### src/rtl/mem_xfer_ctrl.sv
// Sequencer that loads DEPTH words into bank A and then copies bank A into bank B.
// Optional macro CHECKSUM_EN adds a Checksum output: the XOR of the words written into bank B.
module mem_xfer_ctrl #(
    parameter int DEPTH = 8,
    parameter int AW    = 3,
    parameter int DW    = 8
) (
    input  logic          clock,
    input  logic          Reset,
    input  logic          Start,
    input  logic          InValid,
    input  logic [DW-1:0] InData,
    output logic          InReady,
    output logic          IncA,
    output logic          WEA,
    output logic [DW-1:0] DataA,
    input  logic [DW-1:0] RdA,
    output logic          IncB,
    output logic          WEB,
    output logic [DW-1:0] DataB,
    output logic          MemRst,
    output logic          Busy,
    output logic          Done,
`ifdef CHECKSUM_EN
    output logic [AW:0]   Count,
    output logic [DW-1:0] Checksum
`else
    output logic [AW:0]   Count
`endif
);

    typedef enum logic [2:0] {IDLE, CLR, LOAD, XFER, FIN} state_t;

    localparam logic [AW:0] DepthW   = DEPTH[AW:0];
    localparam logic [AW:0] LastWord = DepthW - 1'b1;

    state_t      state;
    logic [AW:0] rdCnt;
    logic        rdVld_p0;
    logic        rdVld_p1;

    assign InReady = (state == LOAD);
    assign Busy    = (state != IDLE);

    always_ff @(posedge clock) begin
        if (!Reset) begin
            state    <= IDLE;
            rdCnt    <= '0;
            rdVld_p0 <= 1'b0;
            rdVld_p1 <= 1'b0;
            IncA     <= 1'b0;
            WEA      <= 1'b0;
            IncB     <= 1'b0;
            WEB      <= 1'b0;
            DataA    <= '0;
            DataB    <= '0;
            Done     <= 1'b0;
            Count    <= '0;
            MemRst   <= 1'b1;
`ifdef CHECKSUM_EN
            Checksum <= '0;
`endif
        end else begin
            IncA     <= 1'b0;
            WEA      <= 1'b0;
            IncB     <= 1'b0;
            WEB      <= 1'b0;
            Done     <= 1'b0;
            rdVld_p0 <= 1'b0;
            // stage p0 -> p1: RdA holds the word addressed by the read command
            rdVld_p1 <= rdVld_p0;
            // stage p1 -> bank B write command
            if (rdVld_p1) begin
                DataB <= RdA;
                WEB   <= 1'b1;
                IncB  <= 1'b1;
                Count <= Count + 1'b1;
`ifdef CHECKSUM_EN
                Checksum <= Checksum ^ RdA;
`endif
            end
            case (state)
                IDLE: begin
                    MemRst <= Start;
                    if (Start) begin
                        state <= CLR;
                        Count <= '0;
`ifdef CHECKSUM_EN
                        Checksum <= '0;
`endif
                    end
                end
                CLR: begin
                    MemRst <= 1'b0;
                    Count  <= '0;
                    state  <= LOAD;
`ifdef CHECKSUM_EN
                    Checksum <= '0;
`endif
                end
                LOAD: begin
                    if (InValid) begin
                        DataA <= InData;
                        WEA   <= 1'b1;
                        IncA  <= 1'b1;
                        if (Count == LastWord) begin
                            state <= XFER;
                            Count <= '0;
                            rdCnt <= '0;
                        end else begin
                            Count <= Count + 1'b1;
                        end
                    end
                end
                XFER: begin
                    if (rdCnt < DepthW) begin
                        IncA     <= 1'b1;
                        rdCnt    <= rdCnt + 1'b1;
                        rdVld_p0 <= 1'b1;
                    end
                    // the edge issuing the final B write also moves to FIN
                    if (rdVld_p1 && Count == LastWord) begin
                        state <= FIN;
                        Done  <= 1'b1;
                    end
                end
                FIN:     state <= IDLE;
                default: state <= IDLE;
            endcase
        end
    end

endmodule

### config.mk
export PLATFORM = asap7
export DESIGN_NAME = mem_xfer_ctrl
export DESIGN_NICKNAME = d
export VERILOG_FILES = /design/src/rtl/mem_xfer_ctrl.sv
export SDC_FILE = /design/constraint.sdc
export NUM_CORES = 1
export LEC_CHECK = 0
export BUFFER_PORTS_ARGS = -buffer_cell BUFx2_ASAP7_75t_R
export CAP_MARGIN = 20
export CORE_MARGIN = 2
export CORE_UTILIZATION = 47
export CORNER = TC
export CTS_CLUSTER_DIAMETER = 30
export DETAILED_ROUTE_END_ITERATION = 10
export PLACE_DENSITY = 0.76
export SLEW_MARGIN = 20
export SYNTH_ARGS = -nofsm -noshare
export SYNTH_HDL_FRONTEND = slang
export SYNTH_SLANG_ARGS = --single-unit
### constraint.sdc
# times in ps, capacitances in fF
create_clock -name clock -period 200 [get_ports clock]
set_input_delay 40 -clock clock [delete_from_list [all_inputs] [get_ports clock]]
set_output_delay 40 -clock clock [all_outputs]
set_load 10 [all_outputs]
### asap7_excerpts/config.mk
# Some lines of asap7/config.mk
# The design's config.mk overrides what is set with ?=.
export DONT_USE_CELLS          = *x1p*_ASAP7* *xp*_ASAP7*
export DONT_USE_CELLS          += SDF* ICG*
export MIN_ROUTING_LAYER       ?= M2
export MIN_CLK_ROUTING_LAYER   ?= M4
export MAX_ROUTING_LAYER       ?= M7
### asap7_excerpts/tech.lef
# Some lines of asap7/lef/asap7_tech_1x_201209.lef
LAYER M2
  TYPE ROUTING ;
  DIRECTION HORIZONTAL ;
  WIDTH 0.018 ;
  PITCH 0.045 0.036 ;
END M2
LAYER M3
  TYPE ROUTING ;
  DIRECTION VERTICAL ;
  PITCH 0.036 ;
  WIDTH 0.018 ;
END M3
LAYER M4
  TYPE ROUTING ;
  DIRECTION HORIZONTAL ;
  PITCH 0.048 ;
  WIDTH 0.024 ;
END M4
LAYER M5
  TYPE ROUTING ;
  DIRECTION VERTICAL ;
  PITCH 0.048 ;
  WIDTH 0.024 ;
END M5
LAYER M6
  TYPE ROUTING ;
  DIRECTION HORIZONTAL ;
  PITCH 0.064 ;
  WIDTH 0.032 ;
END M6
LAYER M7
  TYPE ROUTING ;
  DIRECTION VERTICAL ;
  PITCH 0.064 ;
  WIDTH 0.032 ;
  TYPE ROUTING ;
  DIRECTION VERTICAL ;
END M7
# Some lines of asap7/lef/asap7sc7p5t_28_R_1x_220121a.lef
SITE asap7sc7p5t
  CLASS CORE ;
  SIZE 0.054 BY 0.270 ;
END asap7sc7p5t
### asap7_excerpts/setRC.tcl
# Some lines of asap7/setRC.tcl
# Resistance in kohm and capacitance in fF, per um of wire. Final timing uses extracted values instead.
set_layer_rc -layer M2 -resistance 4.62311E-02 -capacitance 1.84542E-01
set_layer_rc -layer M3 -resistance 3.63251E-02 -capacitance 1.53955E-01
set_layer_rc -layer M4 -resistance 2.03083E-02 -capacitance 1.89434E-01
set_layer_rc -layer M5 -resistance 1.93005E-02 -capacitance 1.71593E-01
set_layer_rc -layer M6 -resistance 1.18619E-02 -capacitance 1.76146E-01
set_layer_rc -layer M7 -resistance 1.25311E-02 -capacitance 1.47030E-01
set_wire_rc -signal -resistance 3.23151E-02 -capacitance 1.73323E-01
set_wire_rc -clock -resistance 5.13971E-02 -capacitance 1.44549E-01
### asap7_excerpts/cells.lib
/* Excerpt of the cell library that the flow read, with its values unchanged. Cells: for some kinds
   of gate, the type with the most instances after synthesis of run 1. Some cells of the worst setup
   path after layout of run 1 are included. Some of that path's arcs have their delay table, in
   full. The other tables are samples, cut to their first index points. All files have the units and
   conditions of the first. Other cells, attributes and tables are omitted. */
/* asap7/lib/NLDM/asap7sc7p5t_INVBUF_RVT_TT_nldm_220122.lib.gz */
library (asap7sc7p5t_INVBUF_RVT_TT_nldm_211120) {
  delay_model : table_lookup;
  capacitive_load_unit (1,ff);
  leakage_power_unit : "1pW";
  time_unit : "1ps";
  voltage_unit : "1V";
  nom_temperature : 25;
  nom_voltage : 0.7;
  operating_conditions (PVT_0P7V_25C) {
    process : 1;
    temperature : 25;
    voltage : 0.7;
  }
  cell (INVx1_ASAP7_75t_R) {
    area : 0.04374;
    leakage_power () {
      value : 51.1588;
    }
    pin (Y) {
      direction : output;
      function : "!A";
    }
    pin (A) {
      direction : input;
      capacitance : 0.619928;
      rise_capacitance : 0.619928;
      fall_capacitance : 0.619647;
    }
  }
}
/* asap7/lib/NLDM/asap7sc7p5t_OA_RVT_TT_nldm_211120.lib.gz */
library (asap7sc7p5t_OA_RVT_TT_nldm_211120) {
  cell (OA211x2_ASAP7_75t_R) {
    area : 0.11664;
    leakage_power () {
      value : 158.446;
    }
    pin (Y) {
      direction : output;
      function : "(A1 * B * C) + (A2 * B * C)";
    }
    pin (A1) {
      direction : input;
      capacitance : 0.488092;
      rise_capacitance : 0.483123;
      fall_capacitance : 0.488092;
    }
    pin (A2) {
      direction : input;
      capacitance : 0.516908;
      rise_capacitance : 0.516651;
      fall_capacitance : 0.516908;
    }
    pin (B) {
      direction : input;
      capacitance : 0.393812;
      rise_capacitance : 0.393812;
      fall_capacitance : 0.387549;
    }
    pin (C) {
      direction : input;
      capacitance : 0.404454;
      rise_capacitance : 0.404454;
      fall_capacitance : 0.395856;
    }
  }
}
/* asap7/lib/NLDM/asap7sc7p5t_SEQ_RVT_TT_nldm_220123.lib */
library (asap7sc7p5t_SEQ_RVT_TT_nldm_220123) {
  lu_table_template (delay_template_7x7) {
    variable_1 : input_net_transition;
    variable_2 : total_output_net_capacitance;
  }
  power_lut_template (passive_power_template_7x1) {
    variable_1 : input_transition_time;
  }
  cell (DFFHQNx1_ASAP7_75t_R) {
    area : 0.2916;
    leakage_power () {
      value : 229.737;
    }
    pin (QN) {
      direction : output;
      function : "IQN";
      timing () {
        related_pin : "CLK";
        timing_sense : non_unate;
        timing_type : rising_edge;
        cell_rise (delay_template_7x7) {
          index_1 ("5, 10, 20, 40, 80, 160, 320");
          index_2 ("0.72, 1.44, 2.88, 5.76, 11.52, 23.04, 46.08");
          values ( \
            "46.8856, 51.7585, 59.6949, 73.0025, 96.6372, 142.289, 233.065", \
            "48.6113, 53.4897, 61.4278, 74.7336, 98.3684, 144.016, 234.801", \
            "51.8696, 56.7494, 64.6866, 77.9935, 101.628, 147.28, 238.056", \
            "57.2704, 62.1524, 70.0953, 83.3979, 107.046, 152.682, 243.462", \
            "64.7174, 69.5804, 77.5282, 90.8352, 114.478, 160.117, 250.894", \
            "74.8327, 79.7006, 87.6505, 100.964, 124.6, 170.263, 261.046", \
            "88.0252, 92.9301, 100.866, 114.184, 137.832, 183.475, 274.383" \
          );
        }
      }
    }
    pin (CLK) {
      direction : input;
      capacitance : 0.474736;
      rise_capacitance : 0.474467;
      fall_capacitance : 0.474736;
      internal_power () {
        when : "(!D * !QN)";
        fall_power (passive_power_template_7x1) {
          index_1 ("5, 10");
          values ( \
            "0.573837, 0.570405" \
          );
        }
      }
    }
    pin (D) {
      direction : input;
      capacitance : 0.558822;
      rise_capacitance : 0.558822;
      fall_capacitance : 0.555706;
    }
    ff (IQN,IQNN) {
      clocked_on : "CLK";
      next_state : "!D";
    }
  }
}
/* asap7/lib/NLDM/asap7sc7p5t_SIMPLE_RVT_TT_nldm_211120.lib.gz */
library (asap7sc7p5t_SIMPLE_RVT_TT_nldm_211120) {
  lu_table_template (delay_template_7x7_x1) {
    variable_1 : input_net_transition;
    variable_2 : total_output_net_capacitance;
  }
  cell (AND3x1_ASAP7_75t_R) {
    area : 0.08748;
    pin (Y) {
      direction : output;
      function : "(A * B * C)";
      timing () {
        related_pin : "A";
        timing_sense : positive_unate;
        timing_type : combinational;
        cell_rise (delay_template_7x7_x1) {
          index_1 ("5, 10, 20, 40, 80, 160, 320");
          index_2 ("0.72, 1.44, 2.88, 5.76, 11.52, 23.04, 46.08");
          values ( \
            "21.9032, 25.6856, 32.1542, 43.9193, 66.7778, 112.209, 202.934", \
            "23.199, 27.0287, 33.423, 45.264, 68.1175, 113.545, 204.27", \
            "26.0651, 29.7847, 36.242, 48.0587, 70.9473, 116.391, 207.117", \
            "30.938, 34.7693, 41.3084, 53.1461, 75.9972, 121.454, 212.187", \
            "37.527, 41.366, 47.9587, 60.032, 83.1851, 128.678, 219.423", \
            "46.8281, 50.8046, 57.4809, 69.4922, 92.6312, 138.593, 229.408", \
            "59.5596, 63.9331, 70.9588, 83.0421, 106.127, 151.84, 243.007" \
          );
        }
      }
    }
    pin (A) {
      direction : input;
      capacitance : 0.589755;
      rise_capacitance : 0.589102;
      fall_capacitance : 0.589755;
    }
    pin (B) {
      direction : input;
      capacitance : 0.553015;
      rise_capacitance : 0.553015;
      fall_capacitance : 0.541101;
    }
    pin (C) {
      direction : input;
      capacitance : 0.55229;
      rise_capacitance : 0.55229;
      fall_capacitance : 0.539277;
    }
  }
  cell (NAND2x1_ASAP7_75t_R) {
    area : 0.08748;
    leakage_power () {
      value : 91.2355;
    }
    pin (Y) {
      direction : output;
      function : "(!A) + (!B)";
    }
    pin (A) {
      direction : input;
      capacitance : 0.990183;
      rise_capacitance : 0.990183;
      fall_capacitance : 0.953971;
    }
    pin (B) {
      direction : input;
      capacitance : 0.990331;
      rise_capacitance : 0.988843;
      fall_capacitance : 0.990331;
    }
  }
}
# Use of the excerpt's cells after synthesis of run 1
[synth_cells_by_type] cell_type="INVx1" n=35 area_um2=1.531
[synth_cells_by_type] cell_type="DFFHQNx1" n=34 area_um2=9.914
[synth_cells_by_type] cell_type="OA211x2" n=18 area_um2=2.100
[synth_cells_by_type] cell_type="NAND2x1" n=11 area_um2=0.962
[synth_cells_by_type] cell_type="AND3x1" n=5 area_um2=0.437
[synth_cells_by_type] cell_type="other types (23)" n=70 area_um2=7.305
[synth_cells_by_type] cell_type="total" n=173 area_um2=22.249

# Cell delays on the worst setup path of the routed design of run 1
# With extracted wires. A load is pins plus wire; the timer also models wire resistance, so a delay can differ from the table's value at that load.
[layout_path_start] path_type="reg2out" launch_clock_arrival_ps=51.0
[layout_path_arcs] cell_type="DFFHQNx1" pins="CLK to QN" edge_in_out="rise to rise" wire_delay_in_ps=0.0 input_transition_ps=31.1 output_load_fF=3.19 arc_delay_ps=69.0
[layout_path_arcs] cell_type="BUFx3" pins="A to Y" edge_in_out="rise to rise" wire_delay_in_ps=0.3 input_transition_ps=40.3 output_load_fF=2.42 arc_delay_ps=27.3
[layout_path_arcs] cell_type="AND3x1" pins="A to Y" edge_in_out="rise to rise" wire_delay_in_ps=0.2 input_transition_ps=12.5 output_load_fF=1.02 arc_delay_ps=25.5
[layout_path_arcs] cell_type="INVx1" pins="A to Y" edge_in_out="rise to fall" wire_delay_in_ps=0.1 input_transition_ps=15.4 output_load_fF=1.62 arc_delay_ps=12.4
[layout_path_arcs] cell_type="BUFx6f" pins="A to Y" edge_in_out="fall to fall" wire_delay_in_ps=0.2 input_transition_ps=14.9 output_load_fF=10.20 arc_delay_ps=23.9
[layout_capture] arrival_ps=211.2 required_time_ps=160.0 setup_slack_ps=-51.2

==> results.md, run 1 <==
- Yosys warns: 1
- Grt total ovfl: 0
- Hold Path Depth: 2
- Post-detail-place hpwl: 369 um
- Cts hold-fix bufs: 0
- Crit path launch: state[1]
- Final WS setup: -51.2 ps
- Sequential share of the synthesized area: 44.6%
- First-pass GRT wire length: 791 um
- End of the worst register-to-register path: Count[3]
- Die X: 10.9 um
- Remaining DRCs: 0
- Crit path max-delay family: flip-flops
- TritonCTS Buffers: 5
- CP max stage delay: 69 ps
- Ys async rst share: 0%
- GRT Total Usage: 5.18%
- Longest Clk Path Bufs: 2
- Post-Route Utilization: 72.6%
- Maxcap violations: 0
- Setup TNS: -580 ps
- Final critical-path share of the clock period: 126%
- CORE AREA: 44.1 sq um
- DR pass1 iterations: 2
- Synthesized net count: 193
- Worst slew margin: 80.6%
- DR WL/cell: 1.73 um
- Max Transition Viols Final: 0
- Min Hold Slack: 12.8 ps
- Post-place instance area: 27.7 sq um
- Hold Crit Class: in2reg
- Final nets: 275
- Rows: 24
- Worst Path Required: 160 ps
- Cell taking the most area after synthesis: DFFHQNx1
- FF+latch count, synth: 34
- Area growth, synth to finish: 43.9%
- Worst Path Buf+Inv: 3
- Flop2flop setup slack: -37 ps
- RSZ-0062 raised after global routing: yes
- Crit path capture type: output port
- Hold worst-path end: WEB
- Vias per cell: 5.78
- Final Hold Fails: 0
- # IOs: 48
- Ranking of synthesized cells by area: DFFHQNx1, OA211x2, INVx1
- Filler cells: 218
- 1st-iter DRT viols: 32
- Syn Std Cell Area: 22.2 sq um
- Share of cells above drive strength 1: 58.8%
- Clock skew: 4.67 ps
- Clock insertion delay at the later pin of the skew report: 51 ps
- Ys flop type: DFFHQNx1
- Top cell type's share of synthesized area: 44.6%
- Type of origin of the critical path: register
- Final WL: 524 um
- Hold Startpoint: Reset
- Pleak: 38.0 nW
- Clock transition at path regs: 31 ps
- # setup viols final: 26
- H-tree depth: 2
- Vias in the first global route: 1636
- Post-synth cell types: 28
- Final Cell Area: 32.0 sq um
- Buffers on Ports: 47
- Diodes inserted: 0
- Reg2reg start: state[1]
- Worst path arrival time: 211 ps
- Clock sink count: 34
- Die Height: 10.9 um
- Gpl congestion: 0.503
- Critical path type: reg2out
- Total power density per cell area: 14200 nW/um^2
- Full die area: 118 sq um
- Starting Density: 50.5%
- Max IR drop VDD: 2.97 mV
- Final min period: 251 ps
- CP max stage cell: DFFHQNx1
- Largest fanout on the critical path: 5
- Gate count after technology mapping: 173
- Outcome: complete, but fails checks
- R2R cell count: 7
- Syn_area_per_cell: 0.129 sq um
- Ordered list of cells on the worst path: BUFx3, AND3x1, INVx1, BUFx6f
- Pin count of the biggest net entering global routing: 19
- Root Driver: BUFx2
- Vias: 1750
- Worst-Margin Slew: 62.0 ps
- Max Fclk: 3.98 GHz
- CTS tree: built
- Failing checks: setup timing
- Routed Antenna Nets: 0
[power breakdown]
group	internal, mW	switching (mW)
clock network	0.0672	0.0655
logic	0.0499	0.0569
registers	0.210	0.00385
[how the worst max path moves through the flow]
stage	end	slack [ps]	cells after the start
finish	Busy	-51	4
global route	Busy	-60	4
CTS	Busy	-47	4
detailed placement	rdCnt[1]	-22	5
global placement	rdCnt[1]	-18	5
floorplan	rdCnt[1]	-26	6
[state kept, by name, summed over array words and instances, names as in the netlist]
name / cells
Count: 4
WEA: 1
rdCnt: 4
state: 3
IncA: 1
MemRst: 1
WEB: 1
rdVld_p1: 1
Done: 1
rdVld_p0: 1
DataA: 8
DataB: 8
[synthesized netlist by cell type (3+ instances only)]
library cell / count
AO32x1: 3
AO21x1: 8
DFFHQNx1: 34
OR2x2: 10
BUFx2: 5
NAND2x1: 11
OA21x2: 4
OR3x1: 5
AND2x2: 8
INVx1: 35
OA211x2: 18
AND3x1: 5
NOR2x1: 5
BUFx6f: 4
[cells by family after synthesis]
logic type / after synthesis / share of synthesized area (%)
and+or+nand+nor: 55 / 23.7
xor gates and xnor gates: 1 / 0.786
DFF: 34 / 44.6
buffers and inverters: 46 / 12.6
AOI/OAI and AO/OA: 37 / 18.3
[what timing repair did]
item / in CTS / in global routing
pin swaps: 6 / 9
setup buffers: 10 / 10
cloned: 2 / 0
setup endpoints to repair: 35 / 46
resized for setup: 42 / 20
[through the flow]
| stage | cells | worst slack, ps | power [mW] |
|---|---|---|---|
| 4_1_cts | 294 | -47.1 | 0.449 |
| 2_1_floorplan | 173 | -26.5 | 0.290 |
| 3_5_place_dp | 275 | -21.9 | 0.310 |
| 6_report | 303 | -51.2 | 0.453 |
| 3_3_place_gp | 275 | -17.5 | 0.310 |
| 5_1_grt | 303 | -60.4 | 0.465 |
[final cells by class]
type | count | area, sq um | area share, %
tap | 48 | 1.40 | 4.37
sequential | 34 | 9.91 | 31.0
timing repair buffer | 85 | 8.31 | 26.0
clock buffer | 7 | 0.773 | 2.41
multi-input combinational | 93 | 9.93 | 31.0
inverter | 36 | 1.69 | 5.28
[metal layers]
metal  global-route usage, %  routed length, um  vias to the layer above
M7                         0                  0                        -
M5                      2.11                 26                        0
M4                      2.49                 46                       31
M1                         -                  -                      723
M6                         0                  0                        0
M3                      10.2                255                      103
M2                      10.4                196                      893
[cells in the final DEF, fill, tap and decap left out, types with 3 or more instances in the layout]
cell type / n
OA21x2: 4
INVx3: 3
NAND2x2: 5
AND3x4: 3
AO21x1: 8
NAND2x1: 8
NOR2x1: 5
BUFx4f: 5
AND3x1: 3
OR2x2: 10
OA211x2: 18
BUFx6f: 15
BUFx2: 27
OR3x1: 5
AO32x1: 3
INVx1: 31
AND2x2: 8
BUFx3: 42
DFFHQNx1: 34
Note: power is estimated with default switching activity, not from simulation.
==> run 2, diff against run 1 <==
--- a/config.mk
+++ b/config.mk
@@ -5,14 +5,15 @@
 export SDC_FILE = /design/constraint.sdc
 export NUM_CORES = 1
 export LEC_CHECK = 0
+export ABC_AREA = 1
 export BUFFER_PORTS_ARGS = -buffer_cell BUFx2_ASAP7_75t_R
 export CAP_MARGIN = 20
 export CORE_MARGIN = 2
-export CORE_UTILIZATION = 47
+export CORE_UTILIZATION = 48
 export CORNER = TC
 export CTS_CLUSTER_DIAMETER = 30
 export DETAILED_ROUTE_END_ITERATION = 10
-export PLACE_DENSITY = 0.76
+export PLACE_DENSITY = 0.77
 export SLEW_MARGIN = 20
 export SYNTH_ARGS = -nofsm -noshare
 export SYNTH_HDL_FRONTEND = slang
==> results.md, run 2 <==
- Outcome: complete, but fails checks
- Failing checks: setup timing
- Total power density per cell area: 23900 nW/um^2
- Max Fclk: 4.12 GHz
- Grt total ovfl: 0
- # IOs: 48
- Sequential share of the synthesized area: 40.9%
- Final min period: 243 ps
- GRT Total Usage: 5.21%
- DR WL/cell: 1.64 um
- DR pass1 iterations: 2
- Clock skew: 5.86 ps
- Type of origin of the critical path: register
- RSZ-0062 raised after global routing: yes
- First-pass GRT wire length: 837 um
- Setup TNS: -577 ps
- Pleak: 43.3 nW
- Ys flop type: DFFHQNx1
- Vias in the first global route: 1843
- Vias per cell: 5.76
- Top cell type's share of synthesized area: 40.9%
- Clock sink count: 34
- Worst-Margin Slew: 54.0 ps
- CTS tree: built
- Area growth, synth to finish: 53.7%
- Final nets: 312
- Synthesized net count: 209
- Maxcap violations: 0
- Largest fanout on the critical path: 3
- Post-detail-place hpwl: 380 um
- Cell taking the most area after synthesis: DFFHQNx1
- Gate count after technology mapping: 189
- Commonest non-fill, non-tap cell in the layout: BUFx3
- Worst slew margin: 83.1%
- TritonCTS Buffers: 5
- 1st-iter DRT viols: 25
- Max Transition Viols Final: 0
- Share of cells above drive strength 1: 54.9%
- Pin count of the biggest net entering global routing: 17
- Vias: 1975
- Most common cell in the synthesized netlist: INVx1
- Starting Density: 51.2%
- Yosys warns: 1
- Final WS setup: -43.0 ps
- # setup viols final: 26
- Clock insertion delay at the later pin of the skew report: 55 ps
- FF+latch count, synth: 34
- Worst Path Required: 160 ps
- Most frequent cells in the layout: BUFx3, DFFHQNx1, INVx1, BUFx6f, BUFx2
- Post-synth cell types: 22
- Syn Std Cell Area: 24.3 sq um
- Full die area: 123 sq um
- Routed Antenna Nets: 0
- CORE AREA: 47.4 sq um
- Max IR drop VDD: 4.86 mV
- Syn_area_per_cell: 0.128 sq um
- Crit path capture type: output port
- Wl on M2: 196 um
- Root Driver: BUFx2
- Die X: 11.1 um
- Ranking of synthesized cells by area: DFFHQNx1, AOI21x1, OAI21x1
- M3 wire length: 278 um
- Final WL: 563 um
- Final critical-path share of the clock period: 121%
- Final Hold Fails: 0
- Wire length on M4: 59 um
- Ys async rst share: 0%
- Top flop regs: DataA x8, DataB x8
- Clock transition at path regs: 39 ps
- Rows: 25
- Worst path arrival time: 203 ps
- Design Power: 0.889 mW
- Most frequent cells after synthesis: INVx1, DFFHQNx1, AOI21x1, OA21x2, OAI21x1
- Gpl congestion: 0.528
- Filler cells: 219
- Remaining DRCs: 0
- Post-Route Utilization: 78.7%
- Diodes inserted: 0
- Die Height: 11.1 um
- Hold Crit Class: in2reg
- Buffers on Ports: 47
- H-tree depth: 2
- Longest Clk Path Bufs: 2
- Critical path type: reg2out
run 2: changes by cell type after synthesis, moves of 10 or more:
cell / change
OA211x2: -18
OR2x2: -10
OA21x2: +14
OAI21x1: +17
AOI21x1: +16
run 2: worst max-delay path: stages (launching register included):
cell,delay (ps)
DFFHQNx2,77
BUFx6f,27
NAND3x2,17
BUFx6f,26
run 2: per-stage QoR:
stage               hold WS (ps)  area (sq um)  setup slack, ps  std cells
global placement            49.6          31.0            -8.18        305
detailed placement          49.6          31.0            -12.5        305
global route             -0.0607          37.3            -48.3        343
floorplan                   46.2          24.3            -59.5        189
CTS                         1.08          35.5            -37.8        334
finish                      3.10          37.3            -43.0        343
run 2: final cells by class:
class | instances | area (sq um) | share of cell area (%)
inverter | 42 | 2.06 | 5.51
clock inverter | 3 | 0.248 | 0.665
sequential | 34 | 9.93 | 26.6
timing repair buffer | 104 | 10.7 | 28.7
tap | 50 | 1.46 | 3.91
multi-input combinational | 105 | 12.5 | 33.6
clock buffer | 5 | 0.365 | 0.978
run 2: path summary, 6_finish.rpt:
check        startpoint       end  slack, ps  depth (start not counted)
max            state[2]      Busy        -43                          3
max reg2reg    state[2]  DataA[6]        -30                          7
min reg2reg    rdVld_p0  rdVld_p1         51                          1
min           InData[2]  DataA[2]          3                          3
run 2: logic make-up after synthesis:
kind of cell,Yosys count,share of synthesized area [%]
AO/OA/AOI/OAI,61,28.4
flip-flops,34,40.9
buffers and inverters,50,10.6
XOR/XNOR,3,1.98
AND/OR/NAND/NOR,41,18.1
run 2: power breakdown:
part / internal, mW / leakage [nW] / switching (mW)
clock: 0.0329 / 0.622 / 0.0772
sequential: 0.252 / 7.55 / 0.0193
combinational: 0.223 / 35.1 / 0.285
run 2: what timing repair did:
item,CTS,global route
pin swaps,20,11
setup buffers,20,7
gates resized for setup,63,40
setup endpoints to repair,44,50
hold endpoints to repair,0,2
cloned,1,0
hold buffers,0,2
run 2: routing by layer:
metal | global-route usage (%) | part of all wire (%)
M2 | 9.99 | 35
M3 | 10.1 | 49
M4 | 3.36 | 10
M7 | 0 | 0
M6 | 0 | 0
M5 | 2.08 | 5.0
==> run 3, diff against run 2 <==
--- a/config.mk
+++ b/config.mk
@@ -14,6 +14,7 @@
 export CTS_CLUSTER_DIAMETER = 30
 export DETAILED_ROUTE_END_ITERATION = 10
 export PLACE_DENSITY = 0.77
+export SKIP_LAST_GASP = 1
 export SLEW_MARGIN = 20
 export SYNTH_ARGS = -nofsm -noshare
 export SYNTH_HDL_FRONTEND = slang
==> results.md, run 3 (synthesis gave the netlist of run 2 again) <==
- 1st-iter DRT viols: 12
- Commonest non-fill, non-tap cell in the layout: BUFx3
- Most frequent cells in the layout: BUFx3, DFFHQNx1, INVx1, BUFx6f, BUFx2
- Remaining DRCs: 0
- DR pass1 iterations: 2
- Pin count of the biggest net entering global routing: 17
- Final critical-path share of the clock period: 120%
- H-tree depth: 2
- Area growth, synth to finish: 53.2%
- Most frequent CP cell: BUFx6f
- First-pass GRT wire length: 838 um
- Int Pwr: 0.506 mW
- Crit path launch: state[2]
- Total power density per cell area: 23700 nW/um^2
- Clock share of power: 12.5%
- Hold Startpoint: InData[2]
- Comb power frac: 56.8%
- Outcome: complete, but fails checks
- CP max stage cell: DFFHQNx2
- Starting Density: 51.2%
- Final WS setup: -39.4 ps
- Failing checks: setup timing
- Top flop regs: DataA x8, DataB x8
- GRT Total Usage: 5.22%
- CORE AREA: 47.4 sq um
- Max Transition Viols Final: 0
- Final nets: 311
- Die Height: 11.1 um
- Final WL: 535 um
- Critical path type: reg2out
- Clock insertion delay at the later pin of the skew report: 54 ps
- Grt total ovfl: 0
- Worst-Margin Slew: 52.0 ps
- Worst slew margin: 83.7%
- Die X: 11.1 um
- Pleak: 43.1 nW
- # setup viols final: 26
- Buffers on Ports: 47
- Worst path arrival time: 199 ps
- R2R cell count: 7
- Critical Path Stages: 3
- Sequential power share: 30.7%
- Reg2reg start: state[2]
- Diodes inserted: 0
- Crit path capture type: output port
- Finished Layout Cells: 342
- Final Hold Fails: 0
- Hold Crit Class: in2reg
- DR WL/cell: 1.56 um
- Vias in the first global route: 1843
- Crit path max-delay family: flip-flops
- Worst Path Buf+Inv: 2
- Worst Path Required: 160 ps
- NetSw: 0.376 mW
- Setup TNS: -544 ps
- TritonCTS Buffers: 5
- Largest fanout on the critical path: 3
- # IOs: 48
- RSZ-0062 raised after global routing: yes
- Gpl congestion: 0.528
- Clock transition at path regs: 40 ps
- Ordered list of cells on the worst path: BUFx6f, NAND3x2, BUFx6f
- Sw frac: 42.7%
- Final min period: 239 ps
- Full die area: 123 sq um
- Max Fclk: 4.18 GHz
- Rows: 25
- Vias: 1925
- Share of cells above drive strength 1: 54.5%
- Max IR drop VDD: 5.22 mV
- Inst Count DP: 305
- Root Driver: BUFx2
- CTS tree: built
- Routed Antenna Nets: 0
- CP max stage delay: 77 ps
- Clock sink count: 34
- Type of origin of the critical path: register
- Hold Path Depth: 3
- Maxcap violations: 0
- Longest Clk Path Bufs: 2
- Vias per cell: 5.63
- Post-detail-place hpwl: 380 um
- Clock skew: 5.77 ps
[run 3: cell count changes in the layout (fill, tap and decap cells not counted)]
cell | previous run | this run
BUFx3 | 50 | 49
INVx1 | 29 | 30
INVx3 | 4 | 3
[run 3: metrics by stage]
stage | instance area, sq um | hold WS (ps) | power [mW] | util, % | worst slack [ps]
finish | 37.2 | 3.14 | 0.882 | 78.4 | -39.4
global route | 37.2 | -0.105 | 0.908 | 78.4 | -45.7
CTS | 35.4 | 1.03 | 0.859 | 74.8 | -37.8
detailed placement | 31.0 | 49.6 | 0.663 | 65.4 | -12.5
global placement | 31.0 | 49.6 | 0.661 | 65.4 | -8.18
floorplan | 24.3 | 46.2 | 0.551 | - | -59.5
[run 3: worst paths after layout]
check                                 to  slack, ps
worst max-delay path                Busy        -39
worst min-delay path            DataA[2]          3
worst max register to register  DataA[6]        -32
worst min register to register  rdVld_p1         49
[run 3: repair_timing]
item	4_1_cts	5_1_grt
setup buffers	20	6
setup endpoints to repair	44	50
pin swaps	19	11
hold buffers	0	2
hold endpoints to repair	0	2
cloned	1	0
gates resized for setup	62	39
[run 3: layout make-up]
cell class | instances | area, sq um
Sequential cell | 34 | 9.93
Multi-Input combinational cell | 105 | 12.5
Clock inverter | 3 | 0.248
Tap cell | 50 | 1.46
Fill cell | 227 | 10.2
Clock buffer | 5 | 0.365
Inverter | 42 | 2.03
Timing Repair Buffer | 103 | 10.6
[run 3: power groups by stage]
stage	registers, mW	clock network [mW]	logic (mW)
5_1_grt	0.273	0.117	0.519
6_report	0.271	0.110	0.501
3_3_place_gp	0.283	0	0.378
4_1_cts	0.271	0.110	0.478
3_5_place_dp	0.283	0	0.380
2_1_floorplan	0.287	0	0.265
[run 3: per-layer routing]
layer	global-route usage [%]	vias up	wire length, um
M2	10.0	999	193
M4	3.36	29	58
M6	0	0	0
M7	0	-	0
M1	-	794	-
M3	10.1	103	256
M5	2.08	0	27
[run 3: worst min-delay path: cells and delay by family]
family,cells,cell delay [ps]
compound gates,2,19
buf+inv,1,16
